This design was run with a modified .lib file in place of the original IHP SG13G2 PDK's. Gate delays, capacitances and power were changed (see the excerpt below), so these are not the results of the original IHP SG13G2. The PDK's .lef, .gds and wire RC files are unchanged.

File: config.mk
export PLATFORM = ihp-sg13g2
export DESIGN_NAME = cram_arbiter
export DESIGN_NICKNAME = d
export VERILOG_FILES = /design/src/rtl/vce_pkg.sv /design/src/rtl/cram_wfifo.sv /design/src/rtl/cram_arbiter.sv
export SDC_FILE = /design/constraint.sdc
export NUM_CORES = 1
export LEC_CHECK = 0
export BUFFER_PORTS_ARGS = -buffer_cell sg13g2_buf_2
export CAP_MARGIN = 20
export CORE_MARGIN = 18
export CORE_UTILIZATION = 35
export DETAILED_ROUTE_END_ITERATION = 8
export LIB_FILES = /design/modified/sg13g2_stdcell_typ_1p20V_25C.lib
export PLACE_DENSITY = 0.66
export SLEW_MARGIN = 10
export SYNTH_ARGS = -nofsm -noshare
export SYNTH_HDL_FRONTEND = slang
export SYNTH_SLANG_ARGS = --single-unit
File: constraint.sdc
create_clock -name clock -period 0.8 [get_ports clock]
set_input_delay 0.08 -clock clock [delete_from_list [all_inputs] [get_ports clock]]
set_output_delay 0.08 -clock clock [all_outputs]
set_load 0.005 [all_outputs]
File: src/rtl/vce_pkg.sv
// vce_pkg: shared types and constants for the VCE colour RAM arbiter.
//   gnt_t      - per-cycle owner of the single RAM port
//   rd_state_t - CPU read sequencing states
//   CRAM_ADDR_W / CRAM_DATA_W - colour RAM geometry (512 x 9, GRB 3:3:3)
package vce_pkg;

  localparam int CRAM_ADDR_W = 9;
  localparam int CRAM_DATA_W = 9;

  typedef enum logic [1:0] {
    GNT_NONE = 2'd0,
    GNT_PIX  = 2'd1,
    GNT_WR   = 2'd2,
    GNT_RD   = 2'd3
  } gnt_t;

  typedef enum logic [1:0] {
    RD_IDLE = 2'd0,
    RD_WAIT = 2'd1,
    RD_DATA = 2'd2
  } rd_state_t;

endpackage

File: src/rtl/cram_wfifo.sv
// cram_wfifo: small synchronous FIFO holding posted CPU colour-table writes.
// Ports:
//   clock, reset_N       - clock, asynchronous active-low reset
//   push, push_data      - enqueue request and entry (ignored when full)
//   pop                  - dequeue request (ignored when empty)
//   head_data            - oldest entry, combinational from storage
//   full, empty, count   - occupancy, all derived from the registered count
// DEPTH must be a power of two (pointers wrap by natural overflow), minimum 2.
module cram_wfifo #(
  parameter  int DEPTH = 4,
  parameter  int WIDTH = 18,
  localparam int PTR_W = $clog2(DEPTH),
  localparam int CNT_W = $clog2(DEPTH + 1)
) (
  input  logic             clock,
  input  logic             reset_N,
  input  logic             push,
  input  logic [WIDTH-1:0] push_data,
  input  logic             pop,
  output logic [WIDTH-1:0] head_data,
  output logic             full,
  output logic             empty,
  output logic [CNT_W-1:0] count
);

  logic [WIDTH-1:0] mem_q [DEPTH];
  logic [PTR_W-1:0] wr_ptr_q, wr_ptr_d;
  logic [PTR_W-1:0] rd_ptr_q, rd_ptr_d;
  logic [CNT_W-1:0] count_q, count_d;
  logic             push_ok_s;
  logic             pop_ok_s;

  assign full      = (count_q == CNT_W'(DEPTH));
  assign empty     = (count_q == {CNT_W{1'b0}});
  assign count     = count_q;
  assign head_data = mem_q[rd_ptr_q];
  assign push_ok_s = push & ~full;
  assign pop_ok_s  = pop & ~empty;

  // Pointer and occupancy next-state.
  always_comb begin
    wr_ptr_d = wr_ptr_q;
    rd_ptr_d = rd_ptr_q;
    count_d  = count_q;
    if (push_ok_s) begin
      wr_ptr_d = wr_ptr_q + PTR_W'(1);
    end else begin
      wr_ptr_d = wr_ptr_q;
    end
    if (pop_ok_s) begin
      rd_ptr_d = rd_ptr_q + PTR_W'(1);
    end else begin
      rd_ptr_d = rd_ptr_q;
    end
    case ({push_ok_s, pop_ok_s})
      2'b10:   count_d = count_q + CNT_W'(1);
      2'b01:   count_d = count_q - CNT_W'(1);
      default: count_d = count_q;
    endcase
  end

  // Pointer / count registers.
  always_ff @(posedge clock or negedge reset_N) begin
    if (!reset_N) begin
      wr_ptr_q <= {PTR_W{1'b0}};
      rd_ptr_q <= {PTR_W{1'b0}};
      count_q  <= {CNT_W{1'b0}};
    end else begin
      wr_ptr_q <= wr_ptr_d;
      rd_ptr_q <= rd_ptr_d;
      count_q  <= count_d;
    end
  end

  // Entry storage; cleared on reset so a stale head never reaches the RAM.
  always_ff @(posedge clock or negedge reset_N) begin
    if (!reset_N) begin
      for (int i = 0; i < DEPTH; i++) begin
        mem_q[i] <= {WIDTH{1'b0}};
      end
    end else if (push_ok_s) begin
      mem_q[wr_ptr_q] <= push_data;
    end
  end

endmodule

File: src/rtl/cram_arbiter.sv
// cram_arbiter: shares one single-port 512x9 colour RAM between the pixel
// fetch path and the CPU colour-table interface.
// Ports:
//   clock, reset_N                    - clock, asynchronous active-low reset
//   pix_req/pix_addr -> pix_data/pix_valid    - pixel fetch, data at t+1
//   cpu_wr_req/addr/data, cpu_wr_ready        - posted writes into a FIFO
//   cpu_rd_req/addr -> cpu_rd_data/valid/busy - reads ordered behind writes
//   wr_overflow                       - sticky: write dropped on full FIFO
//   ram_addr/ram_wdata/ram_we, ram_rdata      - RAM port, 1-cycle read
// Build option: define CRAM_ARTIFACT_EN to give CPU accesses priority over
// the pixel fetch; a losing pixel then shows the CPU word (palette speckle).
module cram_arbiter
  import vce_pkg::*;
#(
  parameter int ADDR_W      = CRAM_ADDR_W,
  parameter int DATA_W      = CRAM_DATA_W,
  parameter int WFIFO_DEPTH = 4
) (
  input  logic              clock,
  input  logic              reset_N,
  input  logic              pix_req,
  input  logic [ADDR_W-1:0] pix_addr,
  output logic [DATA_W-1:0] pix_data,
  output logic              pix_valid,
  input  logic              cpu_wr_req,
  input  logic [ADDR_W-1:0] cpu_wr_addr,
  input  logic [DATA_W-1:0] cpu_wr_data,
  output logic              cpu_wr_ready,
  input  logic              cpu_rd_req,
  input  logic [ADDR_W-1:0] cpu_rd_addr,
  output logic [DATA_W-1:0] cpu_rd_data,
  output logic              cpu_rd_valid,
  output logic              cpu_rd_busy,
  output logic              wr_overflow,
  output logic [ADDR_W-1:0] ram_addr,
  output logic [DATA_W-1:0] ram_wdata,
  output logic              ram_we,
  input  logic [DATA_W-1:0] ram_rdata
);

  localparam int ENTRY_W = ADDR_W + DATA_W;
  localparam int CNT_W   = $clog2(WFIFO_DEPTH + 1);

  logic               fifo_push_s;
  logic               fifo_pop_s;
  logic               fifo_full_s;
  logic               fifo_empty_s;
  logic [CNT_W-1:0]   fifo_count_s;
  logic [ENTRY_W-1:0] fifo_head_s;
  logic [ADDR_W-1:0]  head_addr_s;
  logic [DATA_W-1:0]  head_data_s;

  gnt_t               gnt_d, gnt_q;
  rd_state_t          rd_state_d, rd_state_q;
  logic [ADDR_W-1:0]  rd_addr_d, rd_addr_q;
  logic [DATA_W-1:0]  pix_data_q;
  logic [DATA_W-1:0]  rd_data_q;
  logic               wr_overflow_d, wr_overflow_q;
  logic [DATA_W-1:0]  pix_word_s;

  // Ready comes from the registered count, so a full FIFO never sees a
  // same-cycle enqueue even if it is also being drained.
  assign cpu_wr_ready = (fifo_count_s < CNT_W'(WFIFO_DEPTH));
  assign fifo_push_s  = cpu_wr_req & cpu_wr_ready;
  assign fifo_pop_s   = (gnt_d == GNT_WR);
  assign head_addr_s  = fifo_head_s[ENTRY_W-1:DATA_W];
  assign head_data_s  = fifo_head_s[DATA_W-1:0];

  cram_wfifo #(
    .DEPTH (WFIFO_DEPTH),
    .WIDTH (ENTRY_W)
  ) u_wfifo (
    .clock     (clock),
    .reset_N   (reset_N),
    .push      (fifo_push_s),
    .push_data ({cpu_wr_addr, cpu_wr_data}),
    .pop       (fifo_pop_s),
    .head_data (fifo_head_s),
    .full      (fifo_full_s),
    .empty     (fifo_empty_s),
    .count     (fifo_count_s)
  );

  // Per-cycle RAM port owner.
  always_comb begin
    gnt_d = GNT_NONE;
`ifdef CRAM_ARTIFACT_EN
    if (!fifo_empty_s) begin
      gnt_d = GNT_WR;
    end else if (rd_state_q == RD_WAIT) begin
      gnt_d = GNT_RD;
    end else if (pix_req) begin
      gnt_d = GNT_PIX;
    end else begin
      gnt_d = GNT_NONE;
    end
`else
    if (pix_req) begin
      gnt_d = GNT_PIX;
    end else if (!fifo_empty_s) begin
      gnt_d = GNT_WR;
    end else if (rd_state_q == RD_WAIT) begin
      gnt_d = GNT_RD;
    end else begin
      gnt_d = GNT_NONE;
    end
`endif
  end

  // RAM port drive from the granted source.
  always_comb begin
    ram_addr  = {ADDR_W{1'b0}};
    ram_wdata = {DATA_W{1'b0}};
    ram_we    = 1'b0;
    case (gnt_d)
      GNT_PIX: ram_addr = pix_addr;
      GNT_WR: begin
        ram_addr  = head_addr_s;
        ram_wdata = head_data_s;
        ram_we    = 1'b1;
      end
      GNT_RD:  ram_addr = rd_addr_q;
      default: ram_addr = {ADDR_W{1'b0}};
    endcase
  end

  // Read sequencer next-state; a request while busy is ignored.
  always_comb begin
    rd_state_d = rd_state_q;
    rd_addr_d  = rd_addr_q;
    case (rd_state_q)
      RD_IDLE: begin
        if (cpu_rd_req) begin
          rd_state_d = RD_WAIT;
          rd_addr_d  = cpu_rd_addr;
        end else begin
          rd_state_d = RD_IDLE;
        end
      end
      RD_WAIT: begin
        if (gnt_d == GNT_RD) begin
          rd_state_d = RD_DATA;
        end else begin
          rd_state_d = RD_WAIT;
        end
      end
      RD_DATA: rd_state_d = RD_IDLE;
      default: rd_state_d = RD_IDLE;
    endcase
  end

  assign wr_overflow_d = wr_overflow_q | (cpu_wr_req & fifo_full_s);

`ifdef CRAM_ARTIFACT_EN
  logic              pix_req_q;
  logic [DATA_W-1:0] wr_word_q;

  // Remember the pixel request and the CPU write word of the previous cycle.
  always_ff @(posedge clock or negedge reset_N) begin
    if (!reset_N) begin
      pix_req_q <= 1'b0;
      wr_word_q <= {DATA_W{1'b0}};
    end else begin
      pix_req_q <= pix_req;
      wr_word_q <= ram_wdata;
    end
  end

  // A pixel that lost the port shows whatever word the CPU moved that cycle.
  assign pix_valid  = pix_req_q;
  assign pix_word_s = (gnt_q == GNT_WR) ? wr_word_q : ram_rdata;
`else
  assign pix_valid  = (gnt_q == GNT_PIX);
  assign pix_word_s = ram_rdata;
`endif

  // RAM read data is only live in the cycle after the access; the held
  // copies keep the outputs stable until the next response.
  assign pix_data     = pix_valid ? pix_word_s : pix_data_q;
  assign cpu_rd_valid = (gnt_q == GNT_RD);
  assign cpu_rd_data  = cpu_rd_valid ? ram_rdata : rd_data_q;
  assign cpu_rd_busy  = (rd_state_q != RD_IDLE);
  assign wr_overflow  = wr_overflow_q;

  // Grant pipeline, read sequencer, held responses and overflow flag.
  always_ff @(posedge clock or negedge reset_N) begin
    if (!reset_N) begin
      gnt_q         <= GNT_NONE;
      rd_state_q    <= RD_IDLE;
      rd_addr_q     <= {ADDR_W{1'b0}};
      pix_data_q    <= {DATA_W{1'b0}};
      rd_data_q     <= {DATA_W{1'b0}};
      wr_overflow_q <= 1'b0;
    end else begin
      gnt_q         <= gnt_d;
      rd_state_q    <= rd_state_d;
      rd_addr_q     <= rd_addr_d;
      wr_overflow_q <= wr_overflow_d;
      if (pix_valid) begin
        pix_data_q <= pix_word_s;
      end
      if (cpu_rd_valid) begin
        rd_data_q <= ram_rdata;
      end
    end
  end

endmodule

File: ihp-sg13g2_excerpts/config.mk
# Some lines of ihp-sg13g2/config.mk
# The design's config.mk overrides what is set with ?=.
export DONT_USE_CELLS += \
sg13g2_lgcp_1 \
sg13g2_sighold \
sg13g2_slgcp_1 \
sg13g2_dfrbp_2
export IO_PLACER_V ?= Metal2
export IO_PLACER_H ?= Metal3
export CORE_MARGIN ?= 17.5
export PLACE_DENSITY ?= 0.65
export MIN_ROUTING_LAYER    ?= Metal2
export MAX_ROUTING_LAYER    ?= Metal5
File: ihp-sg13g2_excerpts/tech.lef
# Some lines of ihp-sg13g2/lef/sg13g2_tech.lef
LAYER Metal2
  TYPE ROUTING ;
  DIRECTION VERTICAL ;
  PITCH 0.48 ;
  WIDTH 0.20 ;
END Metal2
LAYER Metal3
  TYPE ROUTING ;
  DIRECTION HORIZONTAL ;
  PITCH 0.42 ;
  WIDTH 0.20 ;
END Metal3
LAYER Metal4
  TYPE ROUTING ;
  DIRECTION VERTICAL ;
  PITCH 0.48 ;
  WIDTH 0.20 ;
END Metal4
LAYER Metal5
  TYPE ROUTING ;
  DIRECTION HORIZONTAL ;
  PITCH 0.42 ;
  WIDTH 0.20 ;
END Metal5
# Some lines of ihp-sg13g2/lef/sg13g2_stdcell.lef
SITE CoreSite
  CLASS CORE ;
  SIZE 0.48 BY 3.78 ;
END CoreSite
File: ihp-sg13g2_excerpts/setRC.tcl
# Some lines of ihp-sg13g2/setRC.tcl
# Resistance in kohm and capacitance in pF, per um of wire. Final timing uses extracted values instead.
set_layer_rc -layer Metal2 -resistance 2.53519E-03 -capacitance 1.69121E-04
set_layer_rc -layer Metal3 -resistance 1.54329E-03 -capacitance 1.82832E-04
set_layer_rc -layer Metal4 -resistance 6.31424E-04 -capacitance 1.66454E-04
set_layer_rc -layer Metal5 -resistance 6.84051E-04 -capacitance 8.57431E-05
set_wire_rc -signal -resistance 2.07259E-03 -capacitance 1.73072E-04
set_wire_rc -clock -resistance 2.48603E-03 -capacitance 1.44812E-04
File: ihp-sg13g2_excerpts/modified/cells.lib
/* modified .lib: these are not the original PDK's values */
/* An excerpt, not the whole library; the values are the modified ones that the flow read. Cells:
   for some kinds of gate, the type with the most total area after synthesis (run 1). Some cells of
   the worst setup path after layout (run 1) are included. Some of that path's arcs have their delay
   table, with only the index points near the path's slews and loads. Where several tables fit an
   arc's edges, the slowest sets its delay; tables that set no delay on this path are left out. The
   other tables are samples, cut to their first index points. Other cells, attributes and tables are
   omitted. */
/* /design/modified/sg13g2_stdcell_typ_1p20V_25C.lib (modified) */
library (sg13g2_stdcell_typ_1p20V_25C) {
  delay_model : table_lookup;
  capacitive_load_unit (1,pf);
  leakage_power_unit : "1pW";
  time_unit : "1ns";
  voltage_unit : "1V";
  input_threshold_pct_fall : 50;
  input_threshold_pct_rise : 50;
  nom_voltage : 1.2;
  output_threshold_pct_fall : 50;
  output_threshold_pct_rise : 50;
  slew_lower_threshold_pct_fall : 20;
  slew_lower_threshold_pct_rise : 20;
  slew_upper_threshold_pct_fall : 80;
  slew_upper_threshold_pct_rise : 80;
  power_lut_template (POWER_7x7ds1) {
    variable_1 : input_transition_time;
    variable_2 : total_output_net_capacitance;
  }
  lu_table_template (TIMING_DELAY_7x7ds1) {
    variable_1 : input_net_transition;
    variable_2 : total_output_net_capacitance;
  }
  power_lut_template (passive_POWER_7x1ds1) {
    variable_1 : input_transition_time;
  }
  cell (sg13g2_a22oi_1) {
    area : 10.8486;
    cell_leakage_power : 201.354;
    pin (Y) {
      direction : "output";
      function : "!((A1*A2)+(B1*B2))";
      timing () {
        related_pin : "B1";
        timing_sense : negative_unate;
        timing_type : combinational;
        when : "(A1 * !A2)";
        cell_fall (TIMING_DELAY_7x7ds1) {
          index_1 ("0.0186, 0.0966");
          index_2 ("0.001, 0.0234");
          values ( \
            "0.033789, 0.11397", \
            "0.0559636, 0.146007" \
          );
        }
      }
    }
    pin (A1) {
      direction : "input";
      capacitance : 0.00350708;
    }
    pin (A2) {
      direction : "input";
      capacitance : 0.00349813;
    }
    pin (B1) {
      direction : "input";
      capacitance : 0.00343279;
    }
    pin (B2) {
      direction : "input";
      capacitance : 0.00340739;
    }
  }
  cell (sg13g2_and2_1) {
    area : 9.072;
    cell_leakage_power : 195.406;
    pin (X) {
      direction : "output";
      function : "(A*B)";
      timing () {
        related_pin : "A";
        timing_sense : positive_unate;
        timing_type : combinational;
        cell_rise (TIMING_DELAY_7x7ds1) {
          index_1 ("0.0186, 0.0966, 0.174");
          index_2 ("0.001, 0.0234, 0.039");
          values ( \
            "0.0417674, 0.0851017, 0.112635", \
            "0.0620469, 0.105994, 0.133479", \
            "0.0753549, 0.119823, 0.14745" \
          );
        }
      }
    }
    pin (A) {
      direction : "input";
      capacitance : 0.00254256;
    }
    pin (B) {
      direction : "input";
      capacitance : 0.00253612;
    }
  }
  cell (sg13g2_buf_16) {
    area : 45.36;
    cell_leakage_power : 2022.67;
    pin (X) {
      direction : "output";
      function : "A";
      internal_power () {
        related_pin : "A";
        rise_power (POWER_7x7ds1) {
          index_1 ("0.0186, 0.0966, 0.174");
          index_2 ("0.001, 0.3744");
          values ( \
            "0.0490758, 0.0546132", \
            "0.0483041, 0.0521476", \
            "0.0490902, 0.0513053" \
          );
        }
      }
    }
    pin (A) {
      direction : "input";
      capacitance : 0.0189254;
    }
  }
  cell (sg13g2_buf_4) {
    area : 14.5152;
    pin (X) {
      direction : "output";
      function : "A";
      timing () {
        related_pin : "A";
        timing_sense : positive_unate;
        timing_type : combinational;
        cell_rise (TIMING_DELAY_7x7ds1) {
          index_1 ("0.0966, 0.174");
          index_2 ("0.001, 0.0936, 0.156");
          values ( \
            "0.0686628, 0.115506, 0.14222", \
            "0.0866621, 0.135014, 0.161624" \
          );
        }
      }
    }
    pin (A) {
      direction : "input";
      capacitance : 0.00410939;
    }
  }
  cell (sg13g2_dfrbpq_1) {
    area : 48.9888;
    cell_leakage_power : 1072.08;
    pin (Q) {
      direction : "output";
      function : "IQ";
    }
    pin (CLK) {
      direction : "input";
      capacitance : 0.00329592;
      internal_power () {
        rise_power (passive_POWER_7x1ds1) {
          index_1 ("0.0186, 0.0966, 0.174");
          values ( \
            "0.012041, 0.0116199, 0.0116487" \
          );
        }
      }
    }
    pin (D) {
      direction : "input";
      capacitance : 0.00168935;
    }
    pin (RESET_B) {
      direction : "input";
      capacitance : 0.00605313;
    }
    ff (IQ,IQN) {
      clear : "RESET_B'";
      clocked_on : "CLK";
      next_state : "D";
    }
  }
  cell (sg13g2_dfrbpq_2) {
    area : 50.8032;
    pin (Q) {
      direction : "output";
      function : "IQ";
      timing () {
        related_pin : "CLK";
        timing_sense : non_unate;
        timing_type : rising_edge;
        cell_fall (TIMING_DELAY_7x7ds1) {
          index_1 ("0.0186, 0.0966");
          index_2 ("0.001, 0.0468, 0.078");
          values ( \
            "0.085066, 0.116876, 0.134756", \
            "0.10423, 0.136004, 0.153903" \
          );
        }
      }
    }
    pin (CLK) {
      direction : "input";
      capacitance : 0.00330708;
    }
    pin (D) {
      direction : "input";
      capacitance : 0.0016937;
    }
    pin (RESET_B) {
      direction : "input";
      capacitance : 0.00610556;
    }
    ff (IQ,IQN) {
      clear : "RESET_B'";
      clocked_on : "CLK";
      next_state : "D";
    }
  }
  cell (sg13g2_inv_1) {
    area : 5.4432;
    cell_leakage_power : 148.688;
    pin (Y) {
      direction : "output";
      function : "!(A)";
      timing () {
        related_pin : "A";
        timing_sense : negative_unate;
        timing_type : combinational;
        cell_rise (TIMING_DELAY_7x7ds1) {
          index_1 ("0.0186, 0.0966");
          index_2 ("0.001, 0.0234, 0.039");
          values ( \
            "0.0131614, 0.054334, 0.0820077", \
            "0.0254934, 0.0815226, 0.110299" \
          );
        }
      }
    }
    pin (A) {
      direction : "input";
      capacitance : 0.00367034;
    }
  }
  cell (sg13g2_mux2_1) {
    area : 18.144;
    cell_leakage_power : 406.459;
    pin (X) {
      direction : "output";
      function : "(!S*A0)+(S*A1)";
      timing () {
        related_pin : "A0";
        timing_sense : positive_unate;
        timing_type : combinational;
        cell_rise (TIMING_DELAY_7x7ds1) {
          index_1 ("0.0186, 0.0966");
          index_2 ("0.001, 0.0234, 0.039");
          values ( \
            "0.0474351, 0.0898365, 0.116489", \
            "0.068758, 0.111359, 0.138069" \
          );
        }
      }
      internal_power () {
        related_pin : "S";
        rise_power (POWER_7x7ds1) {
          index_1 ("0.0186, 0.0966");
          index_2 ("0.001, 0.0234, 0.039");
          values ( \
            "0.00989368, 0.0103085, 0.0103385", \
            "0.00979412, 0.0101879, 0.0102516" \
          );
        }
      }
    }
    pin (A0) {
      direction : "input";
      capacitance : 0.00392058;
    }
    pin (A1) {
      direction : "input";
      capacitance : 0.0040673;
    }
    pin (S) {
      direction : "input";
      capacitance : 0.00712094;
    }
  }
  cell (sg13g2_nand2_1) {
    area : 7.2576;
    cell_leakage_power : 130.805;
    pin (Y) {
      direction : "output";
      function : "!(A*B)";
      timing () {
        related_pin : "A";
        timing_sense : negative_unate;
        timing_type : combinational;
        cell_rise (TIMING_DELAY_7x7ds1) {
          index_1 ("0.0186, 0.0966, 0.174");
          index_2 ("0.001, 0.0234, 0.039");
          values ( \
            "0.0172657, 0.0660138, 0.098873", \
            "0.0332163, 0.0984299, 0.132461", \
            "0.0411763, 0.124114, 0.16221" \
          );
        }
      }
    }
    pin (A) {
      direction : "input";
      capacitance : 0.00334768;
    }
    pin (B) {
      direction : "input";
      capacitance : 0.00345462;
    }
  }
  cell (sg13g2_nand2b_2) {
    area : 14.5152;
    pin (Y) {
      direction : "output";
      function : "!(!A_N*B)";
      timing () {
        related_pin : "A_N";
        timing_sense : positive_unate;
        timing_type : combinational;
        cell_fall (TIMING_DELAY_7x7ds1) {
          index_1 ("0.0186, 0.0966");
          index_2 ("0.001, 0.0468");
          values ( \
            "0.0640023, 0.143057", \
            "0.0930141, 0.17224" \
          );
        }
      }
    }
    pin (A_N) {
      direction : "input";
      capacitance : 0.00255163;
    }
    pin (B) {
      direction : "input";
      capacitance : 0.00651417;
    }
  }
  cell (sg13g2_nor3_1) {
    area : 9.072;
    cell_leakage_power : 232.005;
    pin (Y) {
      direction : "output";
      function : "!(A+B+C)";
    }
    pin (A) {
      direction : "input";
      capacitance : 0.00310131;
    }
    pin (B) {
      direction : "input";
      capacitance : 0.00311293;
    }
    pin (C) {
      direction : "input";
      capacitance : 0.00298572;
    }
  }
  cell (sg13g2_nor4_2) {
    area : 21.7728;
    pin (Y) {
      direction : "output";
      function : "!(A+B+C+D)";
      timing () {
        related_pin : "C";
        timing_sense : negative_unate;
        timing_type : combinational;
        cell_rise (TIMING_DELAY_7x7ds1) {
          index_1 ("0.0186, 0.0966");
          index_2 ("0.001, 0.0468, 0.078");
          values ( \
            "0.0503193, 0.201578, 0.303021", \
            "0.0633408, 0.215946, 0.317696" \
          );
        }
      }
    }
    pin (A) {
      direction : "input";
      capacitance : 0.00593165;
    }
    pin (B) {
      direction : "input";
      capacitance : 0.00588867;
    }
    pin (C) {
      direction : "input";
      capacitance : 0.00584222;
    }
    pin (D) {
      direction : "input";
      capacitance : 0.00569999;
    }
  }
  cell (sg13g2_o21ai_1) {
    area : 9.072;
    cell_leakage_power : 217.821;
    pin (Y) {
      direction : "output";
      function : "!((A1+A2)*B1)";
      timing () {
        related_pin : "A1";
        timing_sense : negative_unate;
        timing_type : combinational;
        cell_rise (TIMING_DELAY_7x7ds1) {
          index_1 ("0.0186, 0.0966, 0.174");
          index_2 ("0.001, 0.0234");
          values ( \
            "0.0621626, 0.207973", \
            "0.0886739, 0.23811", \
            "0.105912, 0.263901" \
          );
        }
      }
    }
    pin (A1) {
      direction : "input";
      capacitance : 0.00428187;
    }
    pin (A2) {
      direction : "input";
      capacitance : 0.00424256;
    }
    pin (B1) {
      direction : "input";
      capacitance : 0.00407623;
    }
  }
  cell (sg13g2_or2_1) {
    area : 9.072;
    cell_leakage_power : 191.875;
    pin (X) {
      direction : "output";
      function : "(A+B)";
      timing () {
        related_pin : "A";
        timing_sense : positive_unate;
        timing_type : combinational;
        cell_rise (TIMING_DELAY_7x7ds1) {
          index_1 ("0.0186, 0.0966, 0.174");
          index_2 ("0.001, 0.0234");
          values ( \
            "0.047348, 0.102766", \
            "0.0785655, 0.134424", \
            "0.0986975, 0.155286" \
          );
        }
      }
    }
    pin (A) {
      direction : "input";
      capacitance : 0.00320937;
    }
    pin (B) {
      direction : "input";
      capacitance : 0.00298626;
    }
  }
  cell (sg13g2_xnor2_1) {
    area : 14.5152;
    cell_leakage_power : 471.336;
    pin (Y) {
      direction : "output";
      function : "!(A^B)";
      timing () {
        related_pin : "A";
        timing_sense : non_unate;
        timing_type : combinational;
        cell_rise (TIMING_DELAY_7x7ds1) {
          index_1 ("0.0186, 0.0966");
          index_2 ("0.001, 0.0234, 0.039");
          values ( \
            "0.0299179, 0.102528, 0.151991", \
            "0.0450658, 0.120221, 0.169883" \
          );
        }
      }
    }
    pin (A) {
      direction : "input";
      capacitance : 0.00618397;
    }
    pin (B) {
      direction : "input";
      capacitance : 0.00559714;
    }
  }
}
The following results are with the modified .lib, not the original.
* After elaboration in Yosys (flattened, before gate mapping)
Index checks and enable logic that the tools add are counted.
** Word-level totals
- Bits in registers :: 111
- Latch bits :: 0
- Memory bits (writable) :: 0
- Memory bits (read-only) :: 0
- Input bits :: 50
- Output and inout bits :: 42
- Logic and storage cells :: 63
- Memories :: 0
** Operators by class
- $add $sub $neg :: 4
- $mul :: 0
- Div/mod/pow operators :: 0
- Magnitude comparators :: 4
- Equality and inequality tests :: 9
- Shift-type cells :: 0
- Multiplexer cells :: 18
- Bitwise gates (word level) :: 9
- Reductions and logical operators :: 6
** Operators by type and width (count)
- bitwise mux 72 bit :: 1
- 2-to-1 mux 18 bit :: 3
- binary-select mux 18 bit (select 2 bit) :: 1
- demux 18 bit (select 2 bit) :: 1
- 2-to-1 mux 9 bit :: 3
- one-hot mux 9 bit (3 select lines) :: 1
- == test 2 x 1 -> 1 bit, second input constant :: 4
- == test 2 bit, second input constant :: 4
- 2-to-1 mux 2 bit :: 4
- >= comparator 3 bit, second input constant :: 2
- NOT 2 -> 3 bit :: 2
- one-hot mux 3 bit (2 select lines) :: 1
- adder 2 x 1 -> 2 bit, second input constant :: 2
- AND 1 bit :: 4
- one-hot mux 2 bit (2 select lines) :: 1
- nonzero test 2 bit :: 2
- adder 3 x 1 -> 3 bit, second input constant :: 1
- == test 3 bit, second input constant :: 1
- zero test 3 bit :: 1
- < comparator 3 x 1 -> 1 bit, second input constant :: 1
- < comparator 3 bit, second input constant :: 1
- subtractor 3 x 1 -> 3 bit, second input constant :: 1
- zero test 2 bit :: 1
- 2-to-1 mux 1 bit :: 2
- 4 further kinds :: 5

* Longest topological paths before layout
Gate-level depths: netlist (run 1).
- Depth in word-level cells :: 8
- Depth in mapped cells :: 7
- Mapped depth without buffers :: 4

* Cells and area by module
Synthesis (run 1) repeated with hierarchy kept, for this count alone.
** Second synthesis, totals
- Cell total of the unflattened synthesis :: 343
- Area, all modules :: 9296.6 µm²
** By module, submodules not included
- cram_wfifo :: instances 1, cells each 224, area an instance 6704.2 µm², seq. area each 3870.1 µm²
- cram_arbiter :: instances 1, cells each 119, area an instance 2592.4 µm², seq. area each 1567.6 µm²

* Worst setup path before layout (run 1)
OpenSTA, ideal clock, no wires.
- Path type :: register to register
- From :: register u_wfifo.count_q[2], in the netlist u_wfifo.count[2]
- To :: register u_wfifo.mem_q[10] (netlist name)
- Setup time :: 0.060 ns
- Data arrival time :: 0.492 ns
- Required time :: 0.740 ns
- Slack :: 0.248 ns
- Cell stages (with the launch flop) :: 8
- Cell sequence :: dfrbpq_1 buf_16 nor2b_2 nand2_2 nor2_2 buf_8 buf_16 mux2_1
** Between the ends
- Cells in the longest elaborated chain, start to end :: 3
** Ends and longest elaborated chain
- start: declaration :: line cram_wfifo.sv:29 : logic [CNT_W-1:0] count_q, count_d;
- start signal: assignment :: line cram_wfifo.sv:67 : count_q <= {CNT_W{1'b0}};
- start signal: assignment :: line cram_wfifo.sv:71 : count_q <= count_d;
- < comparator 3 bit / == test 3 bit (equally long branches) :: line cram_arbiter.sv:63, cram_wfifo.sv:33
- AND 1 bit / NOT 1 bit (equally long branches) :: line cram_arbiter.sv:64, cram_wfifo.sv:37
- AND 1 bit * :: line cram_wfifo.sv:37 : assign push_ok_s = push & ~full;
- end signal: indexed assignment :: line cram_wfifo.sv:79 : mem_q[i] <= {WIDTH{1'b0}};
- end signal: indexed assignment :: line cram_wfifo.sv:82 : mem_q[wr_ptr_q] <= push_data;
- end: declaration :: line cram_wfifo.sv:26 : logic [WIDTH-1:0] mem_q [DEPTH];
Mark *: on every way between the ends. The rest lies on a longest branch, timed or not.
A chain may end at the register's enable or synchronous reset.

* Worst setup path after layout (run 1)
- From :: register rd_state_q[1]
- To :: output port ram_addr[7]
** Between the ends
- Cells in the longest elaborated chain, start to end :: 6
** Ends and longest elaborated chain
- start: declaration :: line cram_arbiter.sv:54 : rd_state_t rd_state_d, rd_state_q;
- start signal: assignment :: line cram_arbiter.sv:196 : rd_state_q <= rd_state_d;
- == test 2 x 1 -> 1 bit * :: line cram_arbiter.sv:102 : end else if (rd_state_q == RD_WAIT) begin
- 2-to-1 mux 2 bit * :: line cram_arbiter.sv:102
- 2-to-1 mux 2 bit * :: line cram_arbiter.sv:100 : end else if (!fifo_empty_s) begin
- 2-to-1 mux 2 bit * :: line cram_arbiter.sv:98 : if (pix_req) begin
- == test 2 bit / == test 2 x 1 -> 1 bit (equally long branches) :: line cram_arbiter.sv:115 : case (gnt_d)
- one-hot mux 9 bit (3 select lines) * :: line cram_arbiter.sv:115
- end: declaration :: line cram_arbiter.sv:35 : output logic [ADDR_W-1:0] ram_addr,
Marked as above.

* Use of the excerpt's cells after synthesis (run 1)
** Cells by type
- dfrbpq_1 :: count 111, area of all instances 5437.8 µm²
- mux2_1 :: count 99, area of all instances 1796.3 µm²
- buf_16 :: count 4, area of all instances 181.4 µm²
- nand2_1 :: count 23, area of all instances 166.9 µm²
- a22oi_1 :: count 9, area of all instances 97.6 µm²
- and2_1 :: count 10, area of all instances 90.7 µm²
- buf_4 :: count 5, area of all instances 72.6 µm²
- xnor2_1 :: count 4, area of all instances 58.1 µm²
- nor3_1 :: count 4, area of all instances 36.3 µm²
- inv_1 :: count 6, area of all instances 32.7 µm²
- o21ai_1 :: count 3, area of all instances 27.2 µm²
- or2_1 :: count 3, area of all instances 27.2 µm²
- nor4_2 :: count 1, area of all instances 21.8 µm²
- other types (15) :: count 54, area of all instances 1072.3 µm²
- all cells :: count 336, area of all instances 9118.8 µm²

* Worst setup path after layout (run 1), arc by arc
With extracted wires. A load is pins plus wire; the timer also models wire resistance, so a delay can differ from the table's value at that load.
** Start of the path
- Path type :: register to output
- Clock arrival at the launching flip-flop :: 0.1752 ns
** Arc by arc
- dfrbpq_2 :: timing arc CLK to Q, transitions rise to fall, input wire delay 0.0000 ns, input slew 0.0160 ns, output load 0.0122 pF, cell delay 0.0922 ns
- nand2b_2 :: timing arc A_N to Y, transitions fall to fall, input wire delay 0.0002 ns, input slew 0.0164 ns, output load 0.0179 pF, cell delay 0.0922 ns
- nor4_2 :: timing arc C to Y, transitions fall to rise, input wire delay 0.0004 ns, input slew 0.0502 ns, output load 0.0190 pF, cell delay 0.1150 ns
- buf_4 :: timing arc A to X, transitions rise to rise, input wire delay 0.0005 ns, input slew 0.1165 ns, output load 0.0405 pF, cell delay 0.0932 ns
- a22oi_1 :: timing arc B1 to Y, transitions rise to fall, input wire delay 0.0005 ns, input slew 0.0353 ns, output load 0.0048 pF, cell delay 0.0525 ns
- nand2_1 :: timing arc A to Y, transitions fall to rise, input wire delay 0.0000 ns, input slew 0.0586 ns, output load 0.0042 pF, cell delay 0.0336 ns
- buf_2 :: timing arc A to X, transitions rise to rise, input wire delay 0.0000 ns, input slew 0.0261 ns, output load 0.0105 pF, cell delay 0.0452 ns
** At the end point
- Data arrival time :: 0.7009 ns
- Required time :: 0.7200 ns
- Slack :: 0.0191 ns

The following results are with the modified .lib, not the original.
==> results.md, run 1 <==
- Synthesis-to-finish area growth: 19.18%
- Die height: 197.4 µm
- Hold Crit Class: primary input to flip-flop
- CP peak stage delay: 0.12 ns
- CP Class: flip-flop to output port
- IO Port Bufs: 91
- Place WS: 0.1158 ns
- Fmax: 1281 MHz
- Hold wc startpoint: cpu_rd_addr[1]
- Tcrit/Tclk final: 97.61%
- First-pass GRT wire length: 24440 µm
- Top Ports: 92
- Synth unique cells: 28
- Total number of H-tree levels: 4
- Total track usage: 5.629%
- Vias/cell: 6.363
- Initial Utilization: 35.72%
- Clock transition at path regs: 0.02 ns
- DIE AREA: 38970 µm²
- Dpl cell area: 10020 µm²
- Num CTS Buffers: 17
- R2R depth: 5
- Post-route design area: 10870 µm²
- Nets: 527
- Delay-heaviest family, CP: simple AND/OR/NAND/NOR gates
- Final HPWL DP: 12450 µm
- Mapped Avg Cell Area: 27.14 µm²
- Post-Synthesis Cells: 336
- Worst vdd ir: 0.01557 V
- Clock Latency Late Sink: 0.17 ns
- Reg area: 5445 µm²
- Status: finished, violations left
- Routed len/inst: 33.86 µm
- Fin Hold WS: 0.01386 ns
- RSZ-0062 raised after global routing: true
- Gpl congestion: 0.4665
- Max_cap viols: 0
- Switching power: 5.253 mW
- Crit end category: output port
- Routed vias: 3029
- Flop pwr share: 57.9%
- Comb pwr share: 26.3%
- Reg2reg start: u_wfifo.count[2]$_DFFE_PN0P_
- Synth warnings: 1
- Initial antenna violation count: 0
- Clock skew: 0.005119 ns
- Endpoints failing setup: 0
- Number of global-route vias before repair: 3359
- Leak: 1316 nW
- Clk sinks: 111
- Buf/Inv on CP: 2
- Hold path endpoint: rd_addr_q[1]$_DFFE_PN0P_
- Worst-path fanout max: 8
- Cells along the critical path: nand2b_2, nor4_2, buf_4, a22oi_1, nand2_1, buf_2
- Required @ worst endpoint: 0.72 ns
- Pre-antenna DRT Iters: 4
- Post-synth design cell area: 9119 µm²
- Num tapcells: 0
- Final Hold Fails: 0
- Die span in x: 197.4 µm
- CP max-delay cell: nor4_2
- Syn Nets: 386
- Root Buffer Master: buf_8
- Remaining Overflow, GRT: 0
- FP Rows: 42
- Worst EP arrival: 0.70 ns
- Post-synthesis sequential area ratio: 59.63%
- Failing checks: fanout limit
- WL final: 16120 µm
- ANT cells: 0
- Worst-Margin Slew: 0.2220 ns
- Core area: 25530 µm²
- TritonCTS clock tree: done
- Drt first-iter violations: 91
- Number of antenna-violating nets in the routed design: 0
- Worst r2r dst: u_wfifo.mem_q[30]$_DFFE_PN0P_
- Setup slack, reg-to-reg: 0.17 ns
- Switching share of power: 22.56%
- Hold path depth: 2
- Worst-case clock buffer depth: 2
- Slew headroom: 91.15%
- Max-fanout violation count: 1
- Ratio of cells with drive above 1 in the final layout: 31.93%
- Ys flop type: dfrbpq_1
- Commonest non-fill, non-tap cells in the layout: 111 x buf_2, 107 x dfrbpq_1, 99 x mux2_1
- CP Launch Type: flip-flop
- Clock power frac: 15.8%
- Pin count of the biggest net entering global routing: 17
- Core Util, Final: 42.57%
- Remaining DRCs: 0
- Area of the multi-input gates: 3235 µm²
- Max Slew Vio Count: 0
- Most common cell after layout, fill and taps aside: buf_2
- FILL cells: 1463
- Synth Register Bits: 111
- P per Cell Area: 2142 nW/µm²
- Clock period minus worst slack: 0.7809 ns
- Setup WS post-layout: 0.01911 ns
- Pint: 18.03 mW
## sequential cells by signal (all words and copies together), names as in the netlist
name	cells
rd_addr_q	9
u_wfifo.wr_ptr_q	2
pix_data_q	9
wr_overflow	1
u_wfifo.mem_q	72
u_wfifo.rd_ptr_q	2
rd_state_q	2
gnt_q	2
u_wfifo.count	3
rd_data_q	9
## area by class of cell
cell class | instances | share of cell area (%)
Timing Repair Buffer | 145 | 12.79
Sequential cell | 111 | 50.10
Clock inverter | 1 | 0.05008
Clock buffer | 17 | 6.895
Multi-Input combinational cell | 195 | 29.77
Inverter | 7 | 0.4007
## layer usage
metal	vias to the layer above	track usage, %	routed length, µm
Metal2	1409	14.77	9118
Metal4	0	0	202
Metal3	39	8.460	6795
Metal5	-	0	0
Metal1	1581	-	-
## cell families (layout without fill, tap and decap cells)
kind of cell,after synthesis,after routing,synth area share (%)
AO/OA/AOI/OAI,15,15,1.668
AND/OR/NAND/NOR,57,57,5.492
XOR/XNOR,6,6,0.9551
flip-flops,111,111,59.63
multiplexers,117,117,27.22
buffers and inverters,30,170,5.034
## synthesized netlist by cell type, types with 2 or more instances
cell / number / area share [%]
and2_1: 10 / 0.99
mux4_1: 18 / 7.5
buf_1: 5 / 0.40
o21ai_1: 3 / 0.30
mux2_1: 99 / 20
buf_4: 5 / 0.80
nor2_2: 3 / 0.36
nand2_1: 23 / 1.8
xor2_1: 2 / 0.32
buf_16: 4 / 2.0
buf_2: 6 / 0.60
nor3_1: 4 / 0.40
or2_1: 3 / 0.30
inv_1: 6 / 0.36
xnor2_1: 4 / 0.64
nor2_1: 3 / 0.24
a22oi_1: 9 / 1.1
nand2b_1: 3 / 0.30
dfrbpq_1: 111 / 60
buf_8: 3 / 0.78
a21oi_1: 3 / 0.30
nand3_1: 3 / 0.30
## worst max path at each step
| stage | end | cells after the start | slack (ns) | start |
|---|---|---|---|---|
| 4_1_cts | ram_addr[1] | 6 | 0.002 | u_wfifo.count[1]$_DFFE_PN0P_ |
| 3_3_place_gp | u_wfifo.mem_q[60]$_DFFE_PN0P_ | 5 | 0.14 | u_wfifo.count[2]$_DFFE_PN0P_ |
| 5_1_grt | ram_addr[7] | 6 | -0.04 | rd_state_q[1]$_DFF_PN0_ |
| 3_5_place_dp | ram_addr[7] | 7 | 0.12 | pix_req |
| 2_1_floorplan | u_wfifo.mem_q[10]$_DFFE_PN0P_ | 7 | 0.25 | u_wfifo.count[2]$_DFFE_PN0P_ |
| 6_report | ram_addr[7] | 6 | 0.02 | rd_state_q[1]$_DFF_PN0_ |
## timing repair
item,4_1_cts,5_1_grt
gates resized for setup,5,5
hold endpoints to repair,1,0
setup endpoints to repair,14,17
setup buffers,5,1
pin swaps,3,13
hold buffers,1,0
## stage by stage
step | TNS, ns | cells | power, mW
floorplan | 0 | 336 | 17.86
global placement | 0 | 451 | 19.49
detailed placement | 0 | 451 | 19.64
CTS | 0 | 475 | 23.46
global route | -0.3368 | 476 | 24.29
finish | 0 | 476 | 23.28
## power groups by stage
stage / sequential (mW) / clock, mW / combinational, mW
finish: 13.5 / 3.69 / 6.12
global route: 13.7 / 3.96 / 6.65
CTS: 13.5 / 3.77 / 6.21
detailed placement: 13.5 / 0 / 6.12
global placement: 13.4 / 0 / 6.04
floorplan: 13.1 / 0 / 4.78
No activity file was read; power rests on OpenSTA's default activity.
==> run 2, diff against run 1 <==
--- a/config.mk
+++ b/config.mk
@@ -8,10 +8,10 @@
 export BUFFER_PORTS_ARGS = -buffer_cell sg13g2_buf_2
 export CAP_MARGIN = 20
 export CORE_MARGIN = 18
-export CORE_UTILIZATION = 35
+export CORE_UTILIZATION = 40
 export DETAILED_ROUTE_END_ITERATION = 8
 export LIB_FILES = /design/modified/sg13g2_stdcell_typ_1p20V_25C.lib
-export PLACE_DENSITY = 0.66
+export PLACE_DENSITY = 0.72
 export SLEW_MARGIN = 10
 export SYNTH_ARGS = -nofsm -noshare
 export SYNTH_HDL_FRONTEND = slang
The following results are with the modified .lib, not the original.
==> results.md, run 2 (same netlist as run 1, synthesis figures left out) <==
- Core area: 22220 µm² (-13%)
- IO Port Bufs: 91 (unchanged)
- Cells along the critical path: or2_1, nor4_2, buf_4, a22oi_1, nand2_1, buf_2
- Dpl cell area: 9996 µm² (-0.25%)
- Largest register FFs: 72 (unchanged)
- WL final: 15810 µm (-1.9%)
- Final TNS setup: 0 ns (unchanged)
- Reg2reg start: u_wfifo.count[2]$_DFFE_PN0P_
- CP Class: flip-flop to output port
- Clock Latency Late Sink: 0.18 ns (about the same)
- Final HPWL DP: 12060 µm (-3.1%)
- Cell count along the critical path: 6 (unchanged)
- P per Cell Area: 2120 nW/µm² (-1.0%)
- RSZ-0062 raised after global routing: true
- Place WS: 0.1124 ns (-0.003403 ns)
- Max-fanout violation count: 1 (unchanged)
- Flop pwr share: 58.1% (+0.2 points)
- Root Buffer Master: buf_8
- Worst r2r dst: u_wfifo.mem_q[61]$_DFFE_PN0P_
- Comb pwr share: 26.1% (-0.2 points)
- Nets: 536 (+1.7%)
- Tcrit/Tclk final: 96.19% (-1.4 points)
- Number of global-route vias before repair: 3348 (-0.33%)
- Gpl congestion: 0.4663 (about the same)
- Wl on Metal2: 8741 µm (-4.1%)
- Status: finished, violations left
- Max Slew Vio Count: 0 (unchanged)
- Die span in x: 187.0 µm (-5.3%)
- Clock skew: 0.002947 ns (-0.002172 ns)
- WL Metal3: 6721 µm (-1.1%)
- Routed len/inst: 32.61 µm (-3.7%)
- Top Ports: 92 (unchanged)
- Remaining DRCs: 0 (unchanged)
- Slew headroom: 92.75% (+1.6 points)
- Highest routed layer: Metal4
- First-pass GRT wire length: 24000 µm (-1.8%)
- Buf/Inv on CP: 2 (unchanged)
- Die height: 187.0 µm (-5.3%)
- CP max-delay cell: dfrbpq_2
- Final Hold Fails: 0 (unchanged)
- CP peak stage delay: 0.10 ns (-0.02 ns)
- Reg area: 5441 µm² (about the same)
- CP Launch Type: flip-flop
- Crit end category: output port
- TritonCTS clock tree: done
- Initial antenna violation count: 0 (unchanged)
- Delay-heaviest family, CP: simple AND/OR/NAND/NOR gates
- DIE AREA: 34970 µm² (-10%)
- Setup slack, reg-to-reg: 0.15 ns (-0.02 ns)
- Drt first-iter violations: 163 (+79%)
- Area of the multi-input gates: 3235 µm² (unchanged)
- Pin count of the biggest net entering global routing: 17 (unchanged)
- Pre-antenna DRT Iters: 4 (unchanged)
- Clk sinks: 111 (unchanged)
- Remaining Overflow, GRT: 0 (unchanged)
- Metal4 routed WL: 351 µm (+74%)
- Worst vdd ir: 0.01758 V (+13%)
- Total number of H-tree levels: 4 (unchanged)
- Routed vias: 3081 (+1.7%)
- Hold wc startpoint: cpu_rd_addr[7]
- Most common cell after layout, fill and taps aside: buf_2
- Num CTS Buffers: 17 (unchanged)
- Fmax: 1300 MHz (+1.5%)
- Synthesis-to-finish area growth: 20.18%
- Vias/cell: 6.353 (-0.17%)
- Crit path capture: ram_addr[0]
- Max_cap viols: 0 (unchanged)
- Worst-Margin Slew: 0.1817 ns (-0.04026 ns)
- Pint: 18.00 mW (-0.18%)
- Required @ worst endpoint: 0.72 ns (about the same)
- Post-route design area: 10960 µm² (+0.83%)
- Endpoints failing setup: 0 (unchanged)
- Tot Pwr: 23.23 mW (-0.21%)
- Worst-case clock buffer depth: 2 (unchanged)
- Clock period minus worst slack: 0.7695 ns (-0.01138 ns)
- Clock transition at path regs: 0.02 ns (about the same)
- Setup WS post-layout: 0.03049 ns (+0.01138 ns)
- Switching share of power: 22.54% (about the same)
- Ratio of cells with drive above 1 in the final layout: 30.31% (-1.6 points)
- FP Rows: 39 (-7.1%)
- Number of antenna-violating nets in the routed design: 0 (unchanged)
- Clock power frac: 15.8% (about the same)
- Switching power: 5.237 mW (-0.31%)
- Commonest non-fill, non-tap cells in the layout: 110 x buf_2, 109 x dfrbpq_1, 99 x mux2_1
- Total track usage: 6.136% (+0.51 points)
- Largest reg by FF count: u_wfifo.mem_q
- R2R depth: 5 (unchanged)
- Worst EP arrival: 0.69 ns (about the same)
- Num tapcells: 0 (unchanged)
- ANT cells: 0 (unchanged)
- Initial Utilization: 41.04% (+5.3 points)
- CP startpoint: u_wfifo.count[1]$_DFFE_PN0P_
- Failing checks: fanout limit
- Worst-path fanout max: 8 (unchanged)
- Hold Crit Class: primary input to flip-flop
- FILL cells: 1196 (-18%)
- Leak: 1055 nW (-20%)
- Fin Hold WS: 0.01773 ns (+0.003866 ns)
-- run 2: cell types whose count changed in the layout (fill, tap and decap cells not counted), sizes merged --
cell         delta
buf             +2
dlygate4sd3     +7
-- run 2: cell type report --
cell class	instances	share of cell area (%)
clock buffers	17	6.838
clock inverters	1	0.04967
inverters	7	0.3974
multi-input cells	195	29.52
flip-flops and latches	111	49.65
repair buffers	154	13.54
-- run 2: through the flow --
| step | instances | utilization [%] |
|---|---|---|
| 2_1_floorplan | 336 | - |
| 3_3_place_gp | 454 | 44.99 |
| 3_5_place_dp | 454 | 44.99 |
| 4_1_cts | 476 | 48.60 |
| 5_1_grt | 485 | 49.32 |
| 6_report | 485 | 49.32 |
-- run 2: power groups by stage --
stage                     Sequential (mW)  Combinational, mW  Clock, mW
after floorplan                      13.1               4.78          0
after global placement               13.4               5.94          0
after detailed placement             13.5               6.03          0
after CTS                            13.5               6.10       3.75
after global routing                 13.7               6.57       3.93
final                                13.5               6.07       3.68
-- run 2: worst min-delay path by stage --
stage                                     to  slack, ns  cells after the start
detailed placement   rd_state_q[0]$_DFF_PN0_       0.13                      1
global placement     rd_state_q[0]$_DFF_PN0_       0.13                      1
finish              rd_addr_q[7]$_DFFE_PN0P_       0.02                      2
global route        rd_addr_q[0]$_DFFE_PN0P_      0.002                      2
CTS                 rd_addr_q[2]$_DFFE_PN0P_      0.001                      2
floorplan            rd_state_q[0]$_DFF_PN0_       0.12                      1
-- run 2: repair_timing --
item | CTS | global route
gates resized for setup | 4 | 8
setup buffers | 3 | 2
endpoints found under the hold margin | 1 | 7
pin swaps | 2 | 9
hold buffers | 1 | 7
setup endpoints to repair | 11 | 18
cloned | 0 | 0
-- run 2: worst reg2reg max path: cells and delay by family, from the launching register on --
family,cells,stage delay (ns)
multiplexers,1,0.12
buffers and inverters,2,0.15
AND/OR/NAND/NOR,2,0.21
flip-flops,1,0.12
-- run 2: routing by layer --
layer | vias up | global-route usage, %
Metal2 | 1426 | 15.90
Metal5 | - | 0
Metal1 | 1609 | -
Metal3 | 46 | 9.345
Metal4 | 0 | 0
